## src/rtl/uart_tx.sv

```systemverilog
// -----------------------------------------------------------------------------
// uart_tx -- UART transmitter for the APB UART peripheral.
//
// Sends 8-bit bytes LSB first as 8N1 frames on `tx`. A frame carries an even
// parity bit between D7 and the stop bit when the UART_TX_PARITY_EN macro is
// defined. Bit timing comes from the shared 16x oversampling `tick`.
// A one-entry holding register sits in front of the shifter, so software can
// queue the next byte while the current frame is still on the line.
//
// Ports:
//   clk       in   system clock; all logic uses the rising edge
//   rst       in   synchronous, active-high reset
//   tick      in   single-cycle pulse at 16x the baud rate
//   tx_data   in   byte to send; sampled when tx_start is accepted
//   tx_start  in   write strobe; accepted only while tx_ready = 1
//   tx        out  serial line; idles high; driven from a register
//   tx_ready  out  holding register empty (registered)
//   tx_busy   out  FSM is not in IDLE (registered)
//   tx_done   out  one-cycle pulse after the last tick of each stop bit
//
// Configuration macro: UART_TX_PARITY_EN (adds the PARITY state).
// -----------------------------------------------------------------------------
module uart_tx #(
  parameter int OVERSAMPLE = 16
) (
  input  logic       clk,
  input  logic       rst,
  input  logic       tick,
  input  logic [7:0] tx_data,
  input  logic       tx_start,
  output logic       tx,
  output logic       tx_ready,
  output logic       tx_busy,
  output logic       tx_done
);

  localparam logic [3:0] TICK_LAST = 4'(OVERSAMPLE - 1);

`ifdef UART_TX_PARITY_EN
  typedef enum logic [2:0] {IDLE, START, DATA, PARITY, STOP} state_t;
`else
  typedef enum logic [2:0] {IDLE, START, DATA, STOP} state_t;
`endif

  state_t     state_reg, state_next;
  logic [3:0] tick_cnt_reg, tick_cnt_next;
  logic [2:0] bit_cnt_reg, bit_cnt_next;
  logic [7:0] shift_reg, shift_next;
  logic [7:0] hold_reg, hold_next;
  logic       hold_valid_reg, hold_valid_next;
  logic       tx_reg, tx_next;
  logic       tx_ready_reg;
  logic       tx_busy_reg;
  logic       tx_done_reg, done_next;
  logic       load;
  logic       bit_end;

  // The tick that completes the current 16-tick bit period.
  assign bit_end = tick && (tick_cnt_reg == TICK_LAST);

  always_comb begin
    state_next      = state_reg;
    tick_cnt_next   = tick_cnt_reg;
    bit_cnt_next    = bit_cnt_reg;
    shift_next      = shift_reg;
    hold_next       = hold_reg;
    hold_valid_next = hold_valid_reg;
    load            = 1'b0;
    done_next       = 1'b0;

    // The tick counter runs in every active state and wraps 15 -> 0 by itself,
    // so the end of one bit period is also the start of the next.
    if (state_reg != IDLE && tick) begin
      tick_cnt_next = tick_cnt_reg + 4'd1;
    end

    case (state_reg)
      IDLE: begin
        if (hold_valid_reg) begin
          load          = 1'b1;
          tick_cnt_next = 4'd0;
          bit_cnt_next  = 3'd0;
          state_next    = START;
        end
      end
      START: begin
        if (bit_end) state_next = DATA;
      end
      DATA: begin
        if (bit_end) begin
          bit_cnt_next = bit_cnt_reg + 3'd1;
          if (bit_cnt_reg == 3'd7) begin
`ifdef UART_TX_PARITY_EN
            state_next = PARITY;
`else
            state_next = STOP;
`endif
          end
        end
      end
`ifdef UART_TX_PARITY_EN
      PARITY: begin
        if (bit_end) state_next = STOP;
      end
`endif
      STOP: begin
        if (bit_end) begin
          done_next = 1'b1;
          // A queued byte starts immediately: no idle gap between frames.
          if (hold_valid_reg) begin
            load          = 1'b1;
            tick_cnt_next = 4'd0;
            bit_cnt_next  = 3'd0;
            state_next    = START;
          end else begin
            state_next = IDLE;
          end
        end
      end
      default: state_next = IDLE;
    endcase

    if (load) begin
      shift_next      = hold_reg;
      hold_valid_next = 1'b0;
    end

    // Acceptance is gated by the registered ready flag. Should it coincide
    // with a load, the old byte has already gone to the shifter above and the
    // new one takes the holding register.
    if (tx_start && tx_ready_reg) begin
      hold_next       = tx_data;
      hold_valid_next = 1'b1;
    end

    // Line level is decoded from the next state so the register output
    // changes on the same edge as the state transition.
    case (state_next)
      START:   tx_next = 1'b0;
      DATA:    tx_next = shift_next[bit_cnt_next];
`ifdef UART_TX_PARITY_EN
      PARITY:  tx_next = ^shift_next;
`endif
      default: tx_next = 1'b1;
    endcase
  end

  always_ff @(posedge clk) begin
    if (rst) begin
      state_reg      <= IDLE;
      tick_cnt_reg   <= 4'd0;
      bit_cnt_reg    <= 3'd0;
      shift_reg      <= 8'd0;
      hold_reg       <= 8'd0;
      hold_valid_reg <= 1'b0;
      tx_reg         <= 1'b1;
      tx_ready_reg   <= 1'b1;
      tx_busy_reg    <= 1'b0;
      tx_done_reg    <= 1'b0;
    end else begin
      state_reg      <= state_next;
      tick_cnt_reg   <= tick_cnt_next;
      bit_cnt_reg    <= bit_cnt_next;
      shift_reg      <= shift_next;
      hold_reg       <= hold_next;
      hold_valid_reg <= hold_valid_next;
      tx_reg         <= tx_next;
      tx_ready_reg   <= ~hold_valid_next;
      tx_busy_reg    <= (state_next != IDLE);
      tx_done_reg    <= done_next;
    end
  end

  assign tx       = tx_reg;
  assign tx_ready = tx_ready_reg;
  assign tx_busy  = tx_busy_reg;
  assign tx_done  = tx_done_reg;

endmodule

```

## config.mk

```make
export PLATFORM = asap7
export DESIGN_NAME = uart_tx
export DESIGN_NICKNAME = d
export VERILOG_FILES = /design/src/rtl/uart_tx.sv
export SDC_FILE = /design/constraint.sdc
export NUM_CORES = 1
export LEC_CHECK = 0
export BUFFER_PORTS_ARGS = -buffer_cell BUFx4_ASAP7_75t_R
export CORE_MARGIN = 1.2
export CORE_UTILIZATION = 60
export CORNER = TC
export CTS_CLUSTER_SIZE = 16
export DETAILED_ROUTE_END_ITERATION = 12
export GPL_ROUTABILITY_DRIVEN = 0
export GPL_TIMING_DRIVEN = 0
export PLACE_DENSITY = 0.91
export SLEW_MARGIN = 5
export SYNTH_ARGS = -nofsm -noshare
export SYNTH_HDL_FRONTEND = slang
export SYNTH_SLANG_ARGS = --single-unit
```

## constraint.sdc

```tcl
# times in ps, capacitances in fF
create_clock -name clk -period 520 [get_ports clk]
set_input_delay 104 -clock clk [delete_from_list [all_inputs] [get_ports clk]]
set_output_delay 104 -clock clk [all_outputs]
set_load 2 [all_outputs]
```

Word-level counts from Yosys, hierarchy flattened:

Cells that the tools add are included.

* multiply operators: 0
* add/subtract/negate cells: 2
* shift-type cells: 0
* reduce and logical (&&, ||, !) cells: 7
* bitwise gates (word level): 2
* eq/ne operators: 7
* mux-type cells: 25
* divide/modulo/power cells: 0
* order comparisons: 1

Operators with widths (count)
* 3-bit 2-to-1 mux: 8
* 4-bit 2-to-1 mux: 3
* 3-bit one-hot mux with 4 select lines: 1
* 3-bit by 2-bit == test with 1-bit output, second input constant: 3
* 3-bit one-hot mux with 3 select lines: 1
* 8-bit 2-to-1 mux: 1
* 4-bit one-hot mux with 2 select lines: 1
* 1-bit 2-to-1 mux: 7
* 3-bit by 1-bit == test with 1-bit output, second input constant: 2
* 3-bit nonzero test: 2
* 4-bit by 1-bit adder with 4-bit output, second input constant: 1
* 4-bit == test, second input constant: 1
* 3-bit by 4-bit less-than comparator with 1-bit output, second input constant: 1
* 1-bit one-hot mux with 2 select lines: 2
* 3-bit by 1-bit adder with 3-bit output, second input constant: 1
* 1-bit binary-select mux with 3-bit select: 1
* 3-bit == test, second input constant: 1
* 1-bit logical AND: 3
* 3-bit zero test: 1
* 1-bit NOT: 2
* 2-bit OR reduction: 1

* logic and storage cells: 54
* bits in latches: 0
* register bits after elaboration: 31
* bits in writable memories: 0
* memory bits (read-only): 0
* memories kept: 0
* bits of input ports: 12
* output and inout port bits: 4

Logic depth before layout (Yosys ltp):

* depth in word-level cells: 8
* depth in mapped cells: 8
* mapped depth without buffers: 7

Worst setup path before layout:

OpenSTA, ideal clock, no wires.

* path type: input port to flip-flop
* from: input tick
* to: register tx_reg, in the netlist tx
* setup time: 6.2 ps
* arrival time: 342.2 ps
* path slack: 171.6 ps
* path buffers: 0
* required time: 513.8 ps
* stages on the path: 7
* path through: INVx1 OR5x1 OR3x1 OA211x2 AND2x2 AO33x2 OA31x2

* longest elaborated chain between the ends: 7
* elaborated cells between the ends (all ways): 16
* those cells by class: eq/ne (2); mux (13); reduce/logical (1)

Ends and longest elaborated chain
* start, declared: RTL line 28 `input logic tick,`
* 1-bit logical AND *: RTL line 59 `assign bit_end = tick && (tick_cnt_reg == TICK_LAST);`
* 1-bit 2-to-1 mux: RTL line 107 `if (bit_end) begin`
* 1-bit one-hot mux with 2 select lines: RTL line 77 `case (state_reg)`
* 8-bit 2-to-1 mux: RTL line 123 `if (load) begin`
* 1-bit binary-select mux with 3-bit select: RTL line 140 `DATA: tx_next = shift_next[bit_cnt_next];`
* 1-bit 2-to-1 mux (implied by the code): RTL line 140
* 1-bit one-hot mux with 2 select lines *: RTL line 138 `case (state_next)`
* end signal, assigned: RTL line 167 `tx_reg <= tx_next;`
* end, declared: RTL line 51 `logic tx_reg, tx_next;`

Every way passes the cells marked *; elsewhere a longest branch is shown, timed or not. The select of a mux whose other input is x is not followed.
A chain may end at the register's enable or synchronous reset.

Worst setup path in the final report:

* from: register tick_cnt_reg[0]
* to: register tx_reg, in the netlist tx

* longest elaborated chain between the ends: 8
* elaborated cells between the ends (all ways): 17
* those cells by class: eq/ne (3); mux (13); reduce/logical (1)

Ends and longest elaborated chain
* start, declared: RTL line 46 `logic [3:0] tick_cnt_reg, tick_cnt_next;`
* start signal, assigned: RTL line 162 `tick_cnt_reg <= tick_cnt_next;`
* 4-bit == test *: RTL line 59
* 1-bit logical AND *: RTL line 59
* 1-bit 2-to-1 mux: RTL line 107
* 1-bit one-hot mux with 2 select lines: RTL line 77
* 8-bit 2-to-1 mux: RTL line 123
* 1-bit binary-select mux with 3-bit select: RTL line 140
* 1-bit 2-to-1 mux (implied by the code): RTL line 140
* 1-bit one-hot mux with 2 select lines *: RTL line 138

Marks and branches as above.

==> impl_metrics.json <==
{
  "outcome": "finished, final reports clean",
  "coreArea_sq_um": 32.8,
  "clock_path_buffers": 2,
  "grt_pass1_wl_um": 541,
  "pre_cts_ws_ps": 138,
  "min_from": "shift_reg[5]",
  "fin_skew_ps": 3.73,
  "finalSetupTns_ps": 0,
  "path_clk_slew_ps": 29,
  "route.detailed.drc": 0,
  "min_period_ps": 346,
  "drive_gt1_share_pct": 43.5,
  "slew_viol_final": 0,
  "drtIter0Drc": 4,
  "ys_seq_area_share_pct": 42.6,
  "cap_violations": 0,
  "fp.dieH_um": 8.25,
  "min_to": "shift_reg[5]",
  "setup_viol": 0,
  "floorplan.initialDensity_pct": 62.7,
  "hold_buffers": 0,
  "grt_max_degree": 11,
  "worstPathMaxFanout": 5,
  "synth_nets": 167,
  "firstDrtPassIters": 3,
  "layout.nets": 188,
  "startpoint_type": "flop",
  "ctsResizeCount": 0,
  "synthCells": 155,
  "yosysWarnings": 1,
  "avgSynthCellArea_sq_um": 0.132,
  "final_common_cell": "DFFHQNx1",
  "rsz0062_at_grt": "false",
  "slew_headroom_pct": 74.4,
  "yosysTopAreaCellShare_pct": 42.6,
  "area_growth_pct": 16.4,
  "std_cell_rows": 21,
  "path_cells": "OR2x2, OR5x1, OR3x1, OA211x2, AND2x2, AO33x2, OA31x2",
  "min_path_type": "flop to flop",
  "reg2reg_from": "tick_cnt_reg[0]",
  "pwr_density_cell_mw_per_mm2": 5920,
  "vias": 1394,
  "n_antenna_cell": 0,
  "cts_made_buffers": 5,
  "finalHoldViolCount": 0,
  "cp_data_required_time_ps": 567,
  "worstMarginPinSlew_ps": 82.0,
  "end_kind": "flop",
  "track_usage_pct": 6.38,
  "hpwl_um": 251,
  "reg2reg_depth": 7,
  "yosysUniqueCellTypes": 23,
  "final.period_utilization_pct": 66.5,
  "ctsHtreeMaxLevel": 2,
  "portBuffers": 14,
  "r2r_end": "tx",
  "worst_slack_ps": 174,
  "ys_ff_latch": 30,
  "critPathKind": "flop to flop",
  "arrival_ps": 393,
  "via_per_inst": 6.37,
  "synth_area_sq_um": 20.5,
  "clk_latency_ps": 50,
  "synth_area_leaders": "DFFHQNx1 43%, OA211x2 10%, NAND2x1 7.2%",
  "crit_path_max_incr_delay_ps": 70,
  "grt_pass1_vias": 1303,
  "ant_nets": 0,
  "reg2reg_setup_slack_ps": 174,
  "most-common-layout-cells": "30 x DFFHQNx1, 18 x OA211x2, 17 x NAND2x1",
  "ir_drop_mv": 3.49,
  "fin_util_pct": 72.9,
  "holdWs_ps": 66.4,
  "synth_area_leader_cell": "DFFHQNx1",
  "cts_setup_buffers": 0,
  "critPathSlowestCell": "DFFHQNx1",
  "wl_m2_um": 115,
  "cts-root-buf": "BUFx2",
  "holdPathStages": 2,
  "wl_m4_um": 28,
  "power_leakage_uw": 0.0213,
  "max_freq_mhz": 2890,
  "die_w_um": 8.25,
  "ios": 16,
  "power_uw": 142,
  "wl_m3_um": 170,
  "dieArea_sq_um": 68.0,
  "cts.sinks": 30,
  "wire_per_inst_um": 1.49,
  "finalWirelength_um": 326,
  "globalRouteOverflowTotal": 0,
  "cts_tree": "built"
}
-- per-stage QoR --
| step | instances | instance area [sq um] |
|---|---|---|
| floorplan | 155 | 20.5 |
| global placement | 211 | 23.2 |
| detailed placement | 211 | 23.2 |
| CTS | 219 | 23.9 |
| global route | 219 | 23.9 |
| finish | 219 | 23.9 |
-- synthesized netlist by cell type --
library cell / number
AND2x2: 14
AND3x1: 3
AND5x1: 1
AO21x1: 5
AO33x2: 2
AOI21x1: 7
BUFx2: 6
DFFHQNx1: 30
INVx1: 14
MAJx2: 1
NAND2x1: 17
NOR2x1: 10
OA211x2: 18
OA21x2: 1
OA31x2: 1
OAI21x1: 4
OAI22x1: 1
OR2x2: 9
OR3x1: 4
OR4x1: 2
OR5x1: 2
XNOR2x2: 2
XOR2x2: 1
-- cells by family after synthesis --
kind of cell,share of synthesized area (%)
and+or+nand+nor,27.0
AOI/OAI and AO/OA,22.3
DFF,42.6
buffers and inverters,5.11
xor gates and xnor gates,2.34
adders and majority gates,0.639
-- how the worst max path moves through the flow --
stage | start | endpoint | depth (start not counted)
3_3_place_gp | tick | tx | 8
6_report | tick_cnt_reg[0] | tx | 7
5_1_grt | tick_cnt_reg[0] | tx | 7
4_1_cts | tick_cnt_reg[0] | tx | 7
2_1_floorplan | tick | tx | 7
3_5_place_dp | tick | tx | 8
-- power breakdown --
part | internal (uW) | total (uW) | leakage (uW) | switching (uW)
clock network | 20.2 | 43.1 | 0.000750 | 22.9
logic | 12.2 | 22.8 | 0.0138 | 10.5
registers | 73.2 | 75.7 | 0.00669 | 2.48
total | 106 | 142 | 0.0213 | 36.0
-- area by class of cell --
class / instances / area [sq um]
multi-input cells: 105 / 10.7
flip-flops and latches: 30 / 8.75
well taps: 42 / 1.22
fillers: 190 / 8.86
plain buffers: 6 / 0.437
inverters: 14 / 0.612
clock buffers: 8 / 0.714
repair buffers: 14 / 1.43
-- worst max-delay path: cells and delay by family (launching register included) --
kind / cells / cell delay, ps
simple gates: 4 / 159
flops: 1 / 70
compound gates: 3 / 112
-- per-layer routing --
layer	GRT usage, %	vias to the layer above	part of all wire (%)
M2	11.5	745	35
M7	0	-	0
M4	3.17	15	8.6
M1	-	572	-
M5	3.10	0	3.4
M3	13.5	62	52
M6	0	0	0
Note: power is estimated with default switching activity, not from simulation.
